`config.mk`:
```
export PLATFORM = asap7
export DESIGN_NAME = la_capture_engine
export DESIGN_NICKNAME = d
export VERILOG_FILES = /design/src/rtl/la_capture_engine.sv
export SDC_FILE = /design/constraint.sdc
export NUM_CORES = 1
export LEC_CHECK = 0
export BUFFER_PORTS_ARGS = -buffer_cell BUFx3_ASAP7_75t_R
export CORE_MARGIN = 1
export CORE_UTILIZATION = 54
export CORNER = BC
export CTS_CLUSTER_DIAMETER = 15
export DETAILED_ROUTE_END_ITERATION = 10
export HOLD_SLACK_MARGIN = 10.0
export MAX_ROUTING_LAYER = M5
export PLACE_DENSITY = 0.71
export SYNTH_ARGS = -nofsm -noshare
export SYNTH_HDL_FRONTEND = slang
export SYNTH_SLANG_ARGS = --single-unit
```
`constraint.sdc`:
```
# times in ps, capacitances in fF
create_clock -name clk -period 320 [get_ports clk]
set_input_delay 32 -clock clk [delete_from_list [all_inputs] [get_ports clk]]
set_output_delay 32 -clock clk [all_outputs]
set_load 1 [all_outputs]
```
`src/rtl/la_capture_engine.sv`:
```
// rtl/la_capture_engine.sv - logic analyzer trigger-and-capture engine with circular buffer and streamed readout
module la_capture_engine #(
    parameter int  CH_W  = 8,
    parameter int  DEPTH = 16,
    localparam int AW    = $clog2(DEPTH)
) (
    input  logic            clk,
    input  logic            rst,
    input  logic [CH_W-1:0] samp_in,
    input  logic [7:0]      cfg_div,
    input  logic [AW-1:0]   cfg_pre,
    input  logic [CH_W-1:0] trig_mask,
    input  logic [CH_W-1:0] trig_value,
    input  logic [CH_W-1:0] trig_edge,
    input  logic            arm,
    input  logic            abort,
    output logic [2:0]      state,
    output logic            triggered,
    output logic [CH_W-1:0] rd_data,
    output logic            rd_valid,
    input  logic            rd_ready,
    output logic            rd_last
);
    typedef enum logic [2:0] {
        S_IDLE = 3'd0,
        S_PRE  = 3'd1,
        S_TRIG = 3'd2,
        S_POST = 3'd3,
        S_READ = 3'd4
    } state_t;

    state_t          state_q;
    logic [7:0]      div_q;
    logic [7:0]      div_cnt_q;
    logic [AW-1:0]   pre_q;
    logic [AW-1:0]   wr_ptr_q;
    logic [AW-1:0]   rd_ptr_q;
    logic [AW-1:0]   trig_idx_q;
    logic [AW-1:0]   post_q;
    logic [AW-1:0]   rd_cnt_q;
    logic [AW:0]     fill_q;
    logic [CH_W-1:0] mask_q;
    logic [CH_W-1:0] value_q;
    logic [CH_W-1:0] edge_q;
    logic [CH_W-1:0] prev_q;
    logic [CH_W-1:0] rd_data_q;
    logic            triggered_q;
    logic            rd_valid_q;
    logic            rd_last_q;
    logic [CH_W-1:0] mem_q [DEPTH];

    logic            sampling;
    logic            tick;
    logic            samp_we;
    logic            hit;
    logic            rd_load;
    logic            rd_done;
    logic [CH_W-1:0] bit_ok;
    logic [AW:0]     fill_d;
    logic [AW-1:0]   post_d;

    assign sampling = state_q inside {S_PRE, S_TRIG, S_POST};
    assign tick     = (div_cnt_q == div_q);
    assign samp_we  = !rst && !abort && sampling && tick;

    // Edge bits compare against the previous sample; level bits against trig_value.
    assign bit_ok   = (edge_q & ~prev_q & samp_in) | (~edge_q & ~(samp_in ^ value_q));
    assign hit      = &(~mask_q | bit_ok);

    assign fill_d   = (fill_q == (AW+1)'(DEPTH)) ? fill_q : fill_q + (AW+1)'(1);
    assign post_d   = AW'(DEPTH-1) - pre_q;

    // A pending last sample is never replaced; its transfer ends the readout.
    assign rd_done  = rd_valid_q && rd_ready && rd_last_q;
    assign rd_load  = (!rd_valid_q || rd_ready) && !rd_last_q;

    always_ff @(posedge clk) begin
        if (samp_we) begin
            mem_q[wr_ptr_q] <= samp_in;
        end
    end

    always_ff @(posedge clk) begin
        if (rst) begin
            state_q     <= S_IDLE;
            div_q       <= '0;
            div_cnt_q   <= '0;
            pre_q       <= '0;
            wr_ptr_q    <= '0;
            rd_ptr_q    <= '0;
            trig_idx_q  <= '0;
            post_q      <= '0;
            rd_cnt_q    <= '0;
            fill_q      <= '0;
            mask_q      <= '0;
            value_q     <= '0;
            edge_q      <= '0;
            prev_q      <= '0;
            rd_data_q   <= '0;
            triggered_q <= 1'b0;
            rd_valid_q  <= 1'b0;
            rd_last_q   <= 1'b0;
        end else if (abort && state_q != S_IDLE) begin
            state_q     <= S_IDLE;
            triggered_q <= 1'b0;
            rd_valid_q  <= 1'b0;
            rd_last_q   <= 1'b0;
        end else begin
            if (sampling) begin
                div_cnt_q <= tick ? 8'd0 : div_cnt_q + 8'd1;
                if (tick) begin
                    wr_ptr_q <= wr_ptr_q + AW'(1);
                    prev_q   <= samp_in;
                end
            end
            case (state_q)
                S_IDLE: begin
                    if (arm && !abort) begin
                        div_q     <= cfg_div;
                        pre_q     <= cfg_pre;
                        mask_q    <= trig_mask;
                        value_q   <= trig_value;
                        edge_q    <= trig_edge;
                        div_cnt_q <= '0;
                        prev_q    <= '0;
                        wr_ptr_q  <= '0;
                        fill_q    <= '0;
                        state_q   <= (cfg_pre == '0) ? S_TRIG : S_PRE;
                    end
                end
                S_PRE: begin
                    if (tick) begin
                        fill_q <= fill_d;
                        if (fill_d == {1'b0, pre_q}) begin
                            state_q <= S_TRIG;
                        end
                    end
                end
                S_TRIG: begin
                    if (tick && hit) begin
                        trig_idx_q  <= wr_ptr_q;
                        triggered_q <= 1'b1;
                        post_q      <= post_d;
                        if (post_d == '0) begin
                            state_q  <= S_READ;
                            rd_ptr_q <= wr_ptr_q - pre_q;
                            rd_cnt_q <= '0;
                        end else begin
                            state_q <= S_POST;
                        end
                    end
                end
                S_POST: begin
                    if (tick) begin
                        post_q <= post_q - AW'(1);
                        if (post_q == AW'(1)) begin
                            state_q  <= S_READ;
                            rd_ptr_q <= trig_idx_q - pre_q;
                            rd_cnt_q <= '0;
                        end
                    end
                end
                S_READ: begin
                    if (rd_done) begin
                        state_q     <= S_IDLE;
                        rd_valid_q  <= 1'b0;
                        rd_last_q   <= 1'b0;
                        triggered_q <= 1'b0;
                    end else if (rd_load) begin
                        rd_data_q  <= mem_q[rd_ptr_q];
                        rd_valid_q <= 1'b1;
                        rd_last_q  <= (rd_cnt_q == AW'(DEPTH-1));
                        rd_ptr_q   <= rd_ptr_q + AW'(1);
                        rd_cnt_q   <= rd_cnt_q + AW'(1);
                    end
                end
                default: state_q <= S_IDLE;
            endcase
        end
    end

    assign state     = state_q;
    assign triggered = triggered_q;
    assign rd_data   = rd_data_q;
    assign rd_valid  = rd_valid_q;
    assign rd_last   = rd_last_q;
endmodule

```
==> impl_table.tex, run 1 <==
\begin{tabular}{lr}
\hline
Metric & Value \\
\hline
\multicolumn{2}{l}{\textbf{Outcome}} \\
\quad Outcome & complete, no violations \\
\multicolumn{2}{l}{\textbf{Floorplanning}} \\
\quad Die Span Y & 19.3 um \\
\quad Row cnt & 63 \\
\quad Die Footprint & 372 sq um \\
\quad Core outline area & 293 sq um \\
\quad Width of the chip & 19.3 um \\
\quad Starting Density & 0.550 \\
\quad Number of top-level pins & 63 \\
\multicolumn{2}{l}{\textbf{Setup path}} \\
\quad Reg-to-reg startpoint & state[0] \\
\quad Endpoint of the worst setup timing path & mem\_q[15][5] \\
\quad Family of cells with the greatest summed delay on the critical path & simple AND/OR/NAND/NOR gates \\
\quad Critical path startpoint category & register \\
\quad Worst setup startpoint & state[0] \\
\quad Worst Setup Path Type & reg2reg \\
\quad Biggest fanout along the worst timing path & 42 \\
\quad Cell-by-cell trace of the critical path & BUFx3 > AND2x4 > OR3x1 > OR2x6 > OR4x1 > NAND2x1 > OA21x2 \\
\quad Critical path data arrival time & 350 ps \\
\quad Worst-path cell with the longest stage delay & OR4x1\_ASAP7\_75t\_R \\
\quad Crit. End Element & register \\
\quad Register-to-register path setup slack & 33 ps \\
\quad R2R depth & 7 \\
\quad Delay of the slowest cell on the worst path & 70 ps \\
\quad Crit path buffers/inverters & 1 \\
\quad Critical path depth & 7 \\
\quad Critical Path RT & 383 ps \\
\quad Capturing point of the worst reg2reg path & mem\_q[15][5] \\
\multicolumn{2}{l}{\textbf{Timing}} \\
\quad Final Max Tran Viols & 0 \\
\quad Actual slew at the worst max-slew pin & 145 ps \\
\quad Hold Fails Final Rpt & 0 \\
\quad Shortest period the worst path allows & 287 ps \\
\quad Setup-failing EPs final & 0 \\
\quad Setup Total Neg Slack & 0 ps \\
\quad Setup WS post-layout & 33.2 ps \\
\quad Max Clock Freq & 3.49 GHz \\
\quad Unrepaired setup endpoints after global routing & false \\
\quad Worst setup skew after layout & 6.79 ps \\
\quad Period utilisation layout & 0.896 \\
\quad Worst slew margin relative to its limit & 0.548 \\
\multicolumn{2}{l}{\textbf{Power and ir drop}} \\
\quad Net switching fraction of the power & 0.281 \\
\quad Clock share of power & 0.293 \\
\quad Leakage power total & 121 nW \\
\quad Int Pwr & 0.00213 W \\
\quad Net switching power of the design & 0.000830 W \\
\quad Combinational share of power & 0.278 \\
\quad Worst vdd ir & 7.90 mV \\
\quad PD cells & 16500 nW/um\^{}2 \\
\quad Relative contribution of sequential cells to total power & 0.429 \\
\multicolumn{2}{l}{\textbf{Layout}} \\
\quad Layout-stage area growth over the synthesis result & 11.4\% \\
\quad Area taken by multi-input logic gates & 82.3 sq um \\
\quad Ratio of cells with drive above 1 in the final layout & 0.415 \\
\quad Register area & 63.9 sq um \\
\quad Total Nets Final & 1468 \\
\quad Post-route insts no fill & 1561 \\
\quad Filler cell count in the final layout & 1481 \\
\quad Diodes inserted & 0 \\
\multicolumn{2}{l}{\textbf{Route}} \\
\quad Per-cell via count in the routed design & 7.33 \\
\quad Antenna viol nets, final & 0 \\
\quad Total via count in the routed design & 11435 \\
\quad DRC violation total after the first TritonRoute iteration & 320 \\
\quad DRC violations left & 0 \\
\quad Total iterations of the first detailed-routing run & 4 \\
\quad Post-Route WL & 3.27 mm \\
\quad Routed length per placed instance & 2.10 um \\
\multicolumn{2}{l}{\textbf{Global routing}} \\
\quad GRT Residual Overflow & 0 \\
\quad First-pass GRT wire length & 5.09 mm \\
\quad Overall track demand over capacity in global routing & 0.137 \\
\quad Number of global-route vias before repair & 10176 \\
\quad Largest net degree at the start of global routing & 58 \\
\multicolumn{2}{l}{\textbf{Run}} \\
\quad Max-capacitance violation count & 0 \\
\multicolumn{2}{l}{\textbf{Clock tree}} \\
\quad Clock transition time at the flip-flop clock pins of the worst setup and hold paths & 12 ps \\
\quad H-tree lvl count & 1 \\
\quad Clock buffer count from CTS & 26 \\
\quad Number of hold-repair buffers added at the cts stage & 141 \\
\quad Longest Clk Path Bufs & 3 \\
\quad CTS tree & built \\
\quad Number of sinks handled by clock tree synthesis & 219 \\
\quad Number of buffers added for setup after CTS & 0 \\
\quad CTS-repair resized insts & 0 \\
\quad CTS root buf & BUFx4\_ASAP7\_75t\_R \\
\quad Clock latency at the later pin of the worst-skew pair & 74 ps \\
\multicolumn{2}{l}{\textbf{Synth}} \\
\quad Number of nets produced by synthesis & 1322 \\
\quad Post-synthesis instance total & 1271 \\
\quad Main flop type after synthesis & DFFHQNx1\_ASAP7\_75t\_R \\
\quad Avg Inst Size Synth & 0.127 sq um \\
\quad Number of distinct standard cells referenced by the synthesized netlist & 40 \\
\quad Most area-consuming cells after synthesis & DFFHQNx1\_ASAP7\_75t\_R 40\%, NAND2x1\_ASAP7\_75t\_R 15\%, OA21x2\_ASAP7\_75t\_R 9.2\% \\
\quad Share of the synthesized area in the top cell type & 0.396 \\
\quad \#FFs+latches synth & 219 \\
\quad Synthesis warning total & 1 \\
\quad Sequential area share after synthesis & 0.396 \\
\quad Fraction of registers with async set or reset after synthesis & 0 \\
\quad Dominant cell type by area after synthesis & DFFHQNx1\_ASAP7\_75t\_R \\
\quad Cell area after synthesis & 161 sq um \\
\multicolumn{2}{l}{\textbf{Hold path}} \\
\quad Worst min path class & in2reg \\
\multicolumn{2}{l}{\textbf{Place}} \\
\quad Detail Placement HPWL & 1.99 mm \\
\quad Pre-CTS worst setup slack & 33.8 ps \\
\quad Routability cong. & 0.623 \\
\quad Buffers on Ports & 62 \\
\quad Number of cells in the design after placement & 1365 \\
\hline
\end{tabular}
[kinds of logic (layout without fill, tap and decap cells)]
kind of cell | Yosys count | in the layout | synth area share
XOR/XNOR | 19 | 19 | 0.0190
adder cells (fa/ha/maj) | 3 | 3 | 0.00334
AND/OR/NAND/NOR | 469 | 469 | 0.258
flip-flops | 219 | 219 | 0.396
AO/OA/AOI/OAI | 337 | 337 | 0.230
buffers and inverters | 224 | 388 | 0.0937
[worst min path at each step]
stage | end | from | slack [ps] | cells past startpoint
after detailed placement | rd_last | rd_last | 39 | 1
after CTS | div_q[2] | cfg_div[2] | 10 | 5
after global placement | rd_last | rd_last | 38 | 1
after floorplan | rd_last | rd_last | 37 | 1
after global routing | div_q[3] | cfg_div[3] | 9 | 5
final | div_q[3] | cfg_div[3] | 14 | 5
[cell usage after synthesis (11+ instances only)]
cell type / number
OA211x2_ASAP7_75t_R: 123
OAI21x1_ASAP7_75t_R: 13
INVx1_ASAP7_75t_R: 112
XNOR2x2_ASAP7_75t_R: 13
NAND2x1_ASAP7_75t_R: 280
OA21x2_ASAP7_75t_R: 145
OR3x1_ASAP7_75t_R: 86
BUFx2_ASAP7_75t_R: 80
NOR2x1_ASAP7_75t_R: 17
BUFx3_ASAP7_75t_R: 11
AO21x1_ASAP7_75t_R: 24
AOI21x1_ASAP7_75t_R: 12
DFFHQNx1_ASAP7_75t_R: 219
AND3x1_ASAP7_75t_R: 39
AND2x2_ASAP7_75t_R: 13
[stage by stage]
step	total power (W)	utilization	instance area (sq um)	hold WS, ps
global route	0.00303	0.613	180	9.24
floorplan	0.00196	-	161	37.1
finish	0.00296	0.613	180	14.3
detailed placement	0.00204	0.554	162	38.8
global placement	0.00204	0.554	162	38.1
CTS	0.00295	0.611	179	10.1
[state kept, by name, indices dropped and copies added (netlist names), 3 cells and up]
name,flops
prev_q,8
value_q,8
trig_idx_q,4
rd_cnt_q,4
div_q,8
edge_q,8
pre_q,4
state,3
mem_q,128
wr_ptr_q,4
mask_q,8
fill_q,5
post_q,4
div_cnt_q,8
rd_ptr_q,4
rd_data,8
[routing by layer]
metal  wire, um  global-route usage  share of wire  up-vias
M1            -                   -              -     4548
M2         1400               0.268           0.43     6292
M3         1540               0.208           0.47      521
M4          250              0.0192          0.076       74
M5           81              0.0165          0.025        0
M6            0                   -              0        0
M7            0                   -              0        -
[cell type report]
class | instances | area share
inverters | 113 | 0.0276
well taps | 126 | 0.0205
multi-input cells | 828 | 0.458
repair buffers | 229 | 0.102
flip-flops and latches | 219 | 0.356
clock buffers | 46 | 0.0361
[worst reg2reg max path: stages (launching register included)]
cell and delay [ps]:
DFFHQNx1_ASAP7_75t_R 38, BUFx3_ASAP7_75t_R 24, AND2x4_ASAP7_75t_R 22, OR3x1_ASAP7_75t_R 35, OR2x6_ASAP7_75t_R 39, OR4x1_ASAP7_75t_R 80, NAND2x1_ASAP7_75t_R 23, OA21x2_ASAP7_75t_R 18
[cells in the final DEF (no fill, tap or decap), types with 5 or more instances in the layout]
cell type	instances
NAND2x1_ASAP7_75t_R	280
DFFHQNx1_ASAP7_75t_R	218
BUFx2_ASAP7_75t_R	164
OA21x2_ASAP7_75t_R	145
OA211x2_ASAP7_75t_R	123
INVx1_ASAP7_75t_R	112
OR3x1_ASAP7_75t_R	85
BUFx3_ASAP7_75t_R	76
AND3x1_ASAP7_75t_R	39
AO21x1_ASAP7_75t_R	24
BUFx8_ASAP7_75t_R	23
NOR2x1_ASAP7_75t_R	17
XNOR2x2_ASAP7_75t_R	13
AND2x2_ASAP7_75t_R	13
OAI21x1_ASAP7_75t_R	13
AOI21x1_ASAP7_75t_R	12
OR2x2_ASAP7_75t_R	10
OR4x1_ASAP7_75t_R	10
AO32x1_ASAP7_75t_R	8
AND4x1_ASAP7_75t_R	7
OAI22x1_ASAP7_75t_R	5
XOR2x2_ASAP7_75t_R	5
[power groups by stage]
stage,Combinational (W),Clock [W],Sequential [W]
after floorplan,0.000680,0,0.00128
after global placement,0.000740,0,0.00130
after detailed placement,0.000745,0,0.00130
after CTS,0.000808,0.000874,0.00127
after global routing,0.000854,0.000906,0.00127
final,0.000823,0.000866,0.00127
No activity file was read; power rests on OpenSTA's default activity.
==> run 2, diff against run 1 <==
--- a/config.mk
+++ b/config.mk
@@ -7,13 +7,13 @@
 export LEC_CHECK = 0
 export BUFFER_PORTS_ARGS = -buffer_cell BUFx3_ASAP7_75t_R
 export CORE_MARGIN = 1
-export CORE_UTILIZATION = 54
+export CORE_UTILIZATION = 45
 export CORNER = BC
 export CTS_CLUSTER_DIAMETER = 15
+export CTS_CLUSTER_SIZE = 20
 export DETAILED_ROUTE_END_ITERATION = 10
-export HOLD_SLACK_MARGIN = 10.0
 export MAX_ROUTING_LAYER = M5
-export PLACE_DENSITY = 0.71
+export PLACE_DENSITY = 0.61
 export SYNTH_ARGS = -nofsm -noshare
 export SYNTH_HDL_FRONTEND = slang
 export SYNTH_SLANG_ARGS = --single-unit
==> impl_table.tex, run 2 (synthesis gave the netlist of run 1 again) <==
\begin{tabular}{lr}
\hline
Metric & Value \\
\hline
\multicolumn{2}{l}{\textbf{Floorplanning}} \\
\quad Die Span Y & 20.9 um (+8.6\%) \\
\quad Row cnt & 69 (+9.5\%) \\
\quad Number of top-level pins & 63 (unchanged) \\
\quad Die Footprint & 438 sq um (+18\%) \\
\quad Core outline area & 352 sq um (+20\%) \\
\quad Starting Density & 0.458 (-0.0924) \\
\quad Width of the chip & 20.9 um (+8.6\%) \\
\multicolumn{2}{l}{\textbf{Layout}} \\
\quad Layout-stage area growth over the synthesis result & 6.26\% \\
\quad Ratio of cells with drive above 1 in the final layout & 0.376 (-0.0387) \\
\quad Total Nets Final & 1396 (-4.9\%) \\
\quad Diodes inserted & 0 (unchanged) \\
\quad Highest-count cells in the layout ignoring fill and taps & 280 x NAND2x1\_ASAP7\_75t\_R, 218 x DFFHQNx1\_ASAP7\_75t\_R, 145 x OA21x2\_ASAP7\_75t\_R \\
\quad Most common cell after layout, fill and taps aside & NAND2x1\_ASAP7\_75t\_R \\
\quad Largest reg by FF count & mem\_q \\
\quad Flip-flop count of the largest register, all copies and words added & 128 (unchanged) \\
\multicolumn{2}{l}{\textbf{Setup path}} \\
\quad Delay of the slowest cell on the worst path & 56 ps (-14 ps) \\
\quad Crit. End Element & register \\
\quad Crit path buffers/inverters & 2 (+1) \\
\quad Biggest fanout along the worst timing path & 8 (-81\%) \\
\quad Family of cells with the greatest summed delay on the critical path & flip-flops \\
\quad Worst-path cell with the longest stage delay & DFFHQNx1\_ASAP7\_75t\_R \\
\quad Worst Setup Path Type & reg2reg \\
\quad Critical path data arrival time & 351 ps (about the same) \\
\quad Critical Path RT & 386 ps (+3 ps) \\
\quad Critical path startpoint category & register \\
\quad Cell-by-cell trace of the critical path & AND3x1 > BUFx3 > NAND2x1 > OA21x2 > FAx1 > INVx1 > FAx1 > XNOR2x2 > XNOR2x2 > OA211x2 > AO21x1 \\
\multicolumn{2}{l}{\textbf{Clock tree}} \\
\quad H-tree lvl count & 1 (unchanged) \\
\quad CTS tree & built \\
\quad Longest Clk Path Bufs & 3 (unchanged) \\
\quad CTS root buf & BUFx4\_ASAP7\_75t\_R \\
\quad Number of sinks handled by clock tree synthesis & 219 (unchanged) \\
\quad CTS-repair resized insts & 0 (unchanged) \\
\quad Number of hold-repair buffers added at the cts stage & 82 (-42\%) \\
\quad Clock latency at the later pin of the worst-skew pair & 69 ps (-5 ps) \\
\quad Clock transition time at the flip-flop clock pins of the worst setup and hold paths & 18 ps (+6 ps) \\
\quad Number of buffers added for setup after CTS & 0 (unchanged) \\
\quad Clock buffer count from CTS & 14 (-46\%) \\
\multicolumn{2}{l}{\textbf{Timing}} \\
\quad Period utilisation layout & 0.892 (-0.00452) \\
\quad Setup-failing EPs final & 0 (unchanged) \\
\quad Worst slew margin relative to its limit & 0.648 (+0.101) \\
\quad Worst setup skew after layout & 6.57 ps (-0.223 ps) \\
\quad Hold Fails Final Rpt & 0 (unchanged) \\
\quad Shortest period the worst path allows & 285 ps (-1.45 ps) \\
\quad Setup WS post-layout & 34.7 ps (+1.45 ps) \\
\quad Unrepaired setup endpoints after global routing & false \\
\quad Max Clock Freq & 3.50 GHz (+0.51\%) \\
\quad Setup Total Neg Slack & 0 ps (unchanged) \\
\quad Actual slew at the worst max-slew pin & 113 ps (-32.3 ps) \\
\quad Final Max Tran Viols & 0 (unchanged) \\
\multicolumn{2}{l}{\textbf{Route}} \\
\quad DRC violations left & 0 (unchanged) \\
\quad Routed length per placed instance & 2.14 um (+1.8\%) \\
\quad Total via count in the routed design & 10877 (-4.9\%) \\
\quad Antenna viol nets, final & 0 (unchanged) \\
\quad DRC violation total after the first TritonRoute iteration & 161 (-50\%) \\
\quad Per-cell via count in the routed design & 7.33 (about the same) \\
\quad Post-Route WL & 3.17 mm (-3.2\%) \\
\quad Total iterations of the first detailed-routing run & 4 (unchanged) \\
\multicolumn{2}{l}{\textbf{Power and ir drop}} \\
\quad Leakage power total & 115 nW (-5.1\%) \\
\quad Worst vdd ir & 4.08 mV (-48\%) \\
\quad Clock share of power & 0.204 (-0.089) \\
\quad Combinational share of power & 0.302 (+0.024) \\
\quad Relative contribution of sequential cells to total power & 0.494 (+0.065) \\
\quad Int Pwr & 0.00179 W (-16\%) \\
\quad PD cells & 14900 nW/um\^{}2 (-9.5\%) \\
\quad Net switching power of the design & 0.000765 W (-7.9\%) \\
\quad Net switching fraction of the power & 0.300 (+0.0188) \\
\multicolumn{2}{l}{\textbf{Outcome}} \\
\quad Outcome & complete, no violations \\
\multicolumn{2}{l}{\textbf{Place}} \\
\quad Pre-CTS worst setup slack & 34.2 ps (+0.423 ps) \\
\quad Routability cong. & 0.602 (-3.4\%) \\
\quad Detail Placement HPWL & 2.08 mm (+4.6\%) \\
\quad Buffers on Ports & 62 (unchanged) \\
\multicolumn{2}{l}{\textbf{Global routing}} \\
\quad Overall track demand over capacity in global routing & 0.113 (-0.0239) \\
\quad GRT Residual Overflow & 0 (unchanged) \\
\quad Largest net degree at the start of global routing & 48 (-17\%) \\
\quad GR Layer Usage M2 & 0.227 (-0.0407) \\
\quad Number of global-route vias before repair & 10030 (-1.4\%) \\
\quad Most used routing layer & M2 \\
\quad First-pass GRT wire length & 4.99 mm (-1.9\%) \\
\quad M3 track utilization from global routing & 0.168 (-0.0403) \\
\quad M4 Resource Use GR & 0.0173 (-0.00182) \\
\multicolumn{2}{l}{\textbf{Run}} \\
\quad Max-capacitance violation count & 0 (unchanged) \\
\multicolumn{2}{l}{\textbf{Hold path}} \\
\quad Worst min path class & in2reg \\
\hline
\end{tabular}
## run 2: layer usage
metal / vias to the layer above / wire length, um
M6: 0 / 0
M2: 6047 / 1450
M5: 0 / 52
M3: 397 / 1440
M4: 46 / 220
M1: 4387 / -
M7: - / 0
## run 2: path summary, 6_finish.rpt
kind            start          end  slack [ps]  cells after the start
max          state[2]  rd_ptr_q[3]          35                     11
max reg2reg  state[2]  rd_ptr_q[3]          35                     11
min          rd_ready      rd_last           3                      5
min reg2reg   rd_last      rd_last          39                      1
## run 2: worst reg2reg max path: cells and delay by family (launching register included)
family / cells / stage delay (ps)
DFF: 1 / 56
and+or+nand+nor: 2 / 50
xor gates and xnor gates: 2 / 51
buffers and inverters: 2 / 38
AOI/OAI and AO/OA: 3 / 51
adders and majority gates: 2 / 38
## run 2: power by group through the flow
stage	sequential [W]	clock, W	combinational, W
detailed placement	0.00130	0	0.000744
global placement	0.00130	0	0.000742
finish	0.00126	0.000522	0.000770
floorplan	0.00128	0	0.000680
global route	0.00127	0.000555	0.000805
CTS	0.00126	0.000529	0.000768
## run 2: metrics by stage
stage,hold slack [ps],instance area [sq um],cells,utilization,total power [W]
floorplan,37.1,161,1271,-,0.00196
global placement,38.5,163,1385,0.463,0.00204
detailed placement,38.7,163,1385,0.463,0.00204
CTS,0.0268,171,1484,0.487,0.00256
global route,0.570,171,1484,0.487,0.00262
finish,3.34,171,1484,0.487,0.00255
## run 2: area by class of cell
class	count	area, sq um
fillers	1797	181
well taps	138	4.02
clock buffers	17	2.55
flip-flops and latches	219	63.9
inverters	113	4.96
repair buffers	169	13.6
multi-input cells	828	82.3
==> run 3, diff against run 2 <==
--- a/config.mk
+++ b/config.mk
@@ -13,7 +13,7 @@
 export CTS_CLUSTER_SIZE = 20
 export DETAILED_ROUTE_END_ITERATION = 10
 export MAX_ROUTING_LAYER = M5
-export PLACE_DENSITY = 0.61
+export PLACE_DENSITY = 0.63
 export SYNTH_ARGS = -nofsm -noshare
 export SYNTH_HDL_FRONTEND = slang
 export SYNTH_SLANG_ARGS = --single-unit
==> constraint.sdc (replaced) <==
# times in ps, capacitances in fF
create_clock -name clk -period 240 [get_ports clk]
set_input_delay 24 -clock clk [delete_from_list [all_inputs] [get_ports clk]]
set_output_delay 24 -clock clk [all_outputs]
set_load 1 [all_outputs]
==> impl_table.tex, run 3 (synthesis gave the netlist of run 1 again) <==
\begin{tabular}{lr}
\hline
Metric & Value \\
\hline
\multicolumn{2}{l}{\textbf{Place}} \\
\quad Routability cong. & 0.621 (+3.2\%) \\
\quad Buffers on Ports & 62 (unchanged) \\
\quad Cell Area, Placed & 171 sq um (+5.3\%) \\
\quad Detail Placement HPWL & 2.17 mm (+4.2\%) \\
\quad Number of cells in the design after placement & 1449 (+4.6\%) \\
\multicolumn{2}{l}{\textbf{Setup path}} \\
\quad Reg-to-reg startpoint & state[0] \\
\quad Delay of the slowest cell on the worst path & 45 ps (-11 ps) \\
\quad Critical path data arrival time & 311 ps (-41 ps) \\
\quad Biggest fanout along the worst timing path & 4 (-4) \\
\quad Worst-path cell with the longest stage delay & DFFHQNx1\_ASAP7\_75t\_R \\
\quad Worst setup startpoint & state[0] \\
\quad Cell-by-cell trace of the critical path & INVx2 > AND3x4 > NAND2x1 > OA21x2 > OR2x2 > FAx1 > INVx1 > FAx1 > XNOR2x2 > XNOR2x2 > OA211x2 > AO21x1 \\
\quad Worst Setup Path Type & reg2reg \\
\quad Critical path startpoint category & register \\
\quad Crit path buffers/inverters & 2 (unchanged) \\
\quad Family of cells with the greatest summed delay on the critical path & XOR/XNOR gates \\
\quad Critical Path RT & 301 ps (-85 ps) \\
\quad Crit. End Element & register \\
\multicolumn{2}{l}{\textbf{Hold path}} \\
\quad Worst min path class & in2reg \\
\quad Worst Min Path Start & abort \\
\multicolumn{2}{l}{\textbf{Route}} \\
\quad DRC violations left & 0 (unchanged) \\
\quad Per-cell via count in the routed design & 7.17 (-2.1\%) \\
\quad Total iterations of the first detailed-routing run & 3 (-1) \\
\quad Routed length per placed instance & 2.11 um (-1.2\%) \\
\quad DRC violation total after the first TritonRoute iteration & 267 (+66\%) \\
\quad M3 Routed Length & 1.65 mm (+14\%) \\
\quad Antenna viol nets, final & 0 (unchanged) \\
\quad Total via count in the routed design & 11663 (+7.2\%) \\
\quad Post-Route WL & 3.43 mm (+8.2\%) \\
\quad Wire length on M4 & 217 um (-1.4\%) \\
\quad M2 Routed Length & 1.51 mm (+3.6\%) \\
\multicolumn{2}{l}{\textbf{Floorplanning}} \\
\quad Width of the chip & 20.9 um (unchanged) \\
\quad Number of top-level pins & 63 (unchanged) \\
\quad Starting Density & 0.458 (unchanged) \\
\quad Core outline area & 352 sq um (unchanged) \\
\quad Die Span Y & 20.9 um (unchanged) \\
\quad Die Footprint & 438 sq um (unchanged) \\
\quad Row cnt & 69 (unchanged) \\
\multicolumn{2}{l}{\textbf{Clock tree}} \\
\quad CTS root buf & BUFx4\_ASAP7\_75t\_R \\
\quad Longest Clk Path Bufs & 3 (unchanged) \\
\quad Number of sinks handled by clock tree synthesis & 219 (unchanged) \\
\quad Clock latency at the later pin of the worst-skew pair & 69 ps (about the same) \\
\quad CTS tree & built \\
\quad Clock transition time at the flip-flop clock pins of the worst setup and hold paths & 19 ps (about the same) \\
\quad H-tree lvl count & 1 (unchanged) \\
\quad Clock buffer count from CTS & 14 (unchanged) \\
\multicolumn{2}{l}{\textbf{Timing}} \\
\quad Final Hold Slack & 8.05 ps (+4.71 ps) \\
\quad Worst slew margin relative to its limit & 0.627 (-0.0216) \\
\quad Final Max Tran Viols & 0 (unchanged) \\
\quad Period utilisation layout & 1.04 (+0.150) \\
\quad Max Clock Freq & 4.00 GHz (+14\%) \\
\quad Shortest period the worst path allows & 250 ps (-35.4 ps) \\
\quad Actual slew at the worst max-slew pin & 119 ps (+6.90 ps) \\
\quad Unrepaired setup endpoints after global routing & true \\
\quad Setup WS post-layout & -9.94 ps (-44.6 ps) \\
\quad Worst setup skew after layout & 6.82 ps (+0.250 ps) \\
\quad Setup-failing EPs final & 101 (+101) \\
\quad Hold Fails Final Rpt & 0 (unchanged) \\
\multicolumn{2}{l}{\textbf{Power and ir drop}} \\
\quad Leakage power total & 142 nW (+24\%) \\
\quad Worst vdd ir & 6.24 mV (+53\%) \\
\quad Post-route total power & 0.00366 W (+44\%) \\
\quad PD cells & 19200 nW/um\^{}2 (+29\%) \\
\multicolumn{2}{l}{\textbf{Global routing}} \\
\quad Number of global-route vias before repair & 10096 (+0.66\%) \\
\quad Largest net degree at the start of global routing & 63 (+31\%) \\
\quad Overall track demand over capacity in global routing & 0.115 (+0.00171) \\
\quad First-pass GRT wire length & 5.08 mm (+1.8\%) \\
\quad GRT Residual Overflow & 0 (unchanged) \\
\multicolumn{2}{l}{\textbf{Layout}} \\
\quad Ratio of cells with drive above 1 in the final layout & 0.489 (+0.113) \\
\quad Most common cell after layout, fill and taps aside & DFFHQNx1\_ASAP7\_75t\_R \\
\quad Diodes inserted & 0 (unchanged) \\
\quad Post-route insts no fill & 1626 (+9.6\%) \\
\quad Largest reg by FF count & mem\_q \\
\quad Layout Cell Area excl Fill & 190 sq um (+11\%) \\
\quad Post-layout util & 0.541 (+0.0539) \\
\quad Layout-stage area growth over the synthesis result & 18.0\% \\
\quad Flip-flop count of the largest register, all copies and words added & 128 (unchanged) \\
\quad Highest-count cells in the layout ignoring fill and taps & 218 x DFFHQNx1\_ASAP7\_75t\_R, 208 x NAND2x1\_ASAP7\_75t\_R, 145 x OA21x2\_ASAP7\_75t\_R \\
\quad Total Nets Final & 1538 (+10\%) \\
\quad Filler cell count in the final layout & 1820 (+1.3\%) \\
\multicolumn{2}{l}{\textbf{Outcome}} \\
\quad Violated checks & setup timing \\
\quad Outcome & finished with violations \\
\multicolumn{2}{l}{\textbf{Run}} \\
\quad Max-capacitance violation count & 0 (unchanged) \\
\hline
\end{tabular}
## run 3: changes by cell type in the layout (fill, tap and decap cells not counted), sizes merged
cell	before	now
BUF	186	328
## run 3: path summary, 6_finish.rpt
check / endpoint / slack [ps] / cells past startpoint
hold / removal: div_cnt_q[0] / 8 / 3
hold reg to reg: rd_last / 39 / 1
setup reg to reg: rd_ptr_q[3] / -10 / 12
setup / recovery: rd_ptr_q[3] / -10 / 12
## run 3: worst reg2reg max path: cells and delay by family, from the launching register on
kind,cells,stage delay [ps]
and+or+nand+nor,3,47
adders and majority gates,2,34
buffers and inverters,2,24
xor gates and xnor gates,2,49
AOI/OAI and AO/OA,3,45
DFF,1,45
## run 3: metrics by stage
step | setup TNS (ps) | worst slack [ps]
after floorplan | -129 | -28.7
after global placement | -383 | -14.1
after detailed placement | -470 | -15.0
after CTS | -307 | -8.85
after global routing | -1128 | -17.0
final | -509 | -9.94
## run 3: layer usage
metal / GRT usage / vias to the layer above / share of wire
M1: - / 4671 / -
M2: 0.225 / 6468 / 0.44
M3: 0.177 / 475 / 0.48
M4: 0.0144 / 49 / 0.063
M5: 0.0121 / 0 / 0.016
M6: - / 0 / 0
M7: - / - / 0
## run 3: cell type report
type | count | area (sq um) | area share
Sequential cell | 219 | 63.9 | 0.336
Multi-Input combinational cell | 828 | 86.7 | 0.455
Clock buffer | 17 | 2.55 | 0.0134
Inverter | 113 | 5.02 | 0.0263
Tap cell | 138 | 4.02 | 0.0211
Timing Repair Buffer | 311 | 28.2 | 0.148
## run 3: timing repair
item,4_1_cts,5_1_grt
cloned,0,13
hold endpoints to repair,84,5
hold buffers,121,3
gates resized for setup,3,75
endpoints found under the setup margin,101,140
pin swaps,2,17
setup buffers,0,23
## run 3: where the power goes
| part | switching, W | leakage [nW] | total (W) | internal (W) |
|---|---|---|---|---|
| Sequential | 0.000120 | 31.9 | 0.00168 | 0.00156 |
| Clock | 0.000430 | 2.14 | 0.000698 | 0.000268 |
| Combinational | 0.000542 | 108 | 0.00128 | 0.000739 |
| Total | 0.00109 | 142 | 0.00366 | 0.00257 |
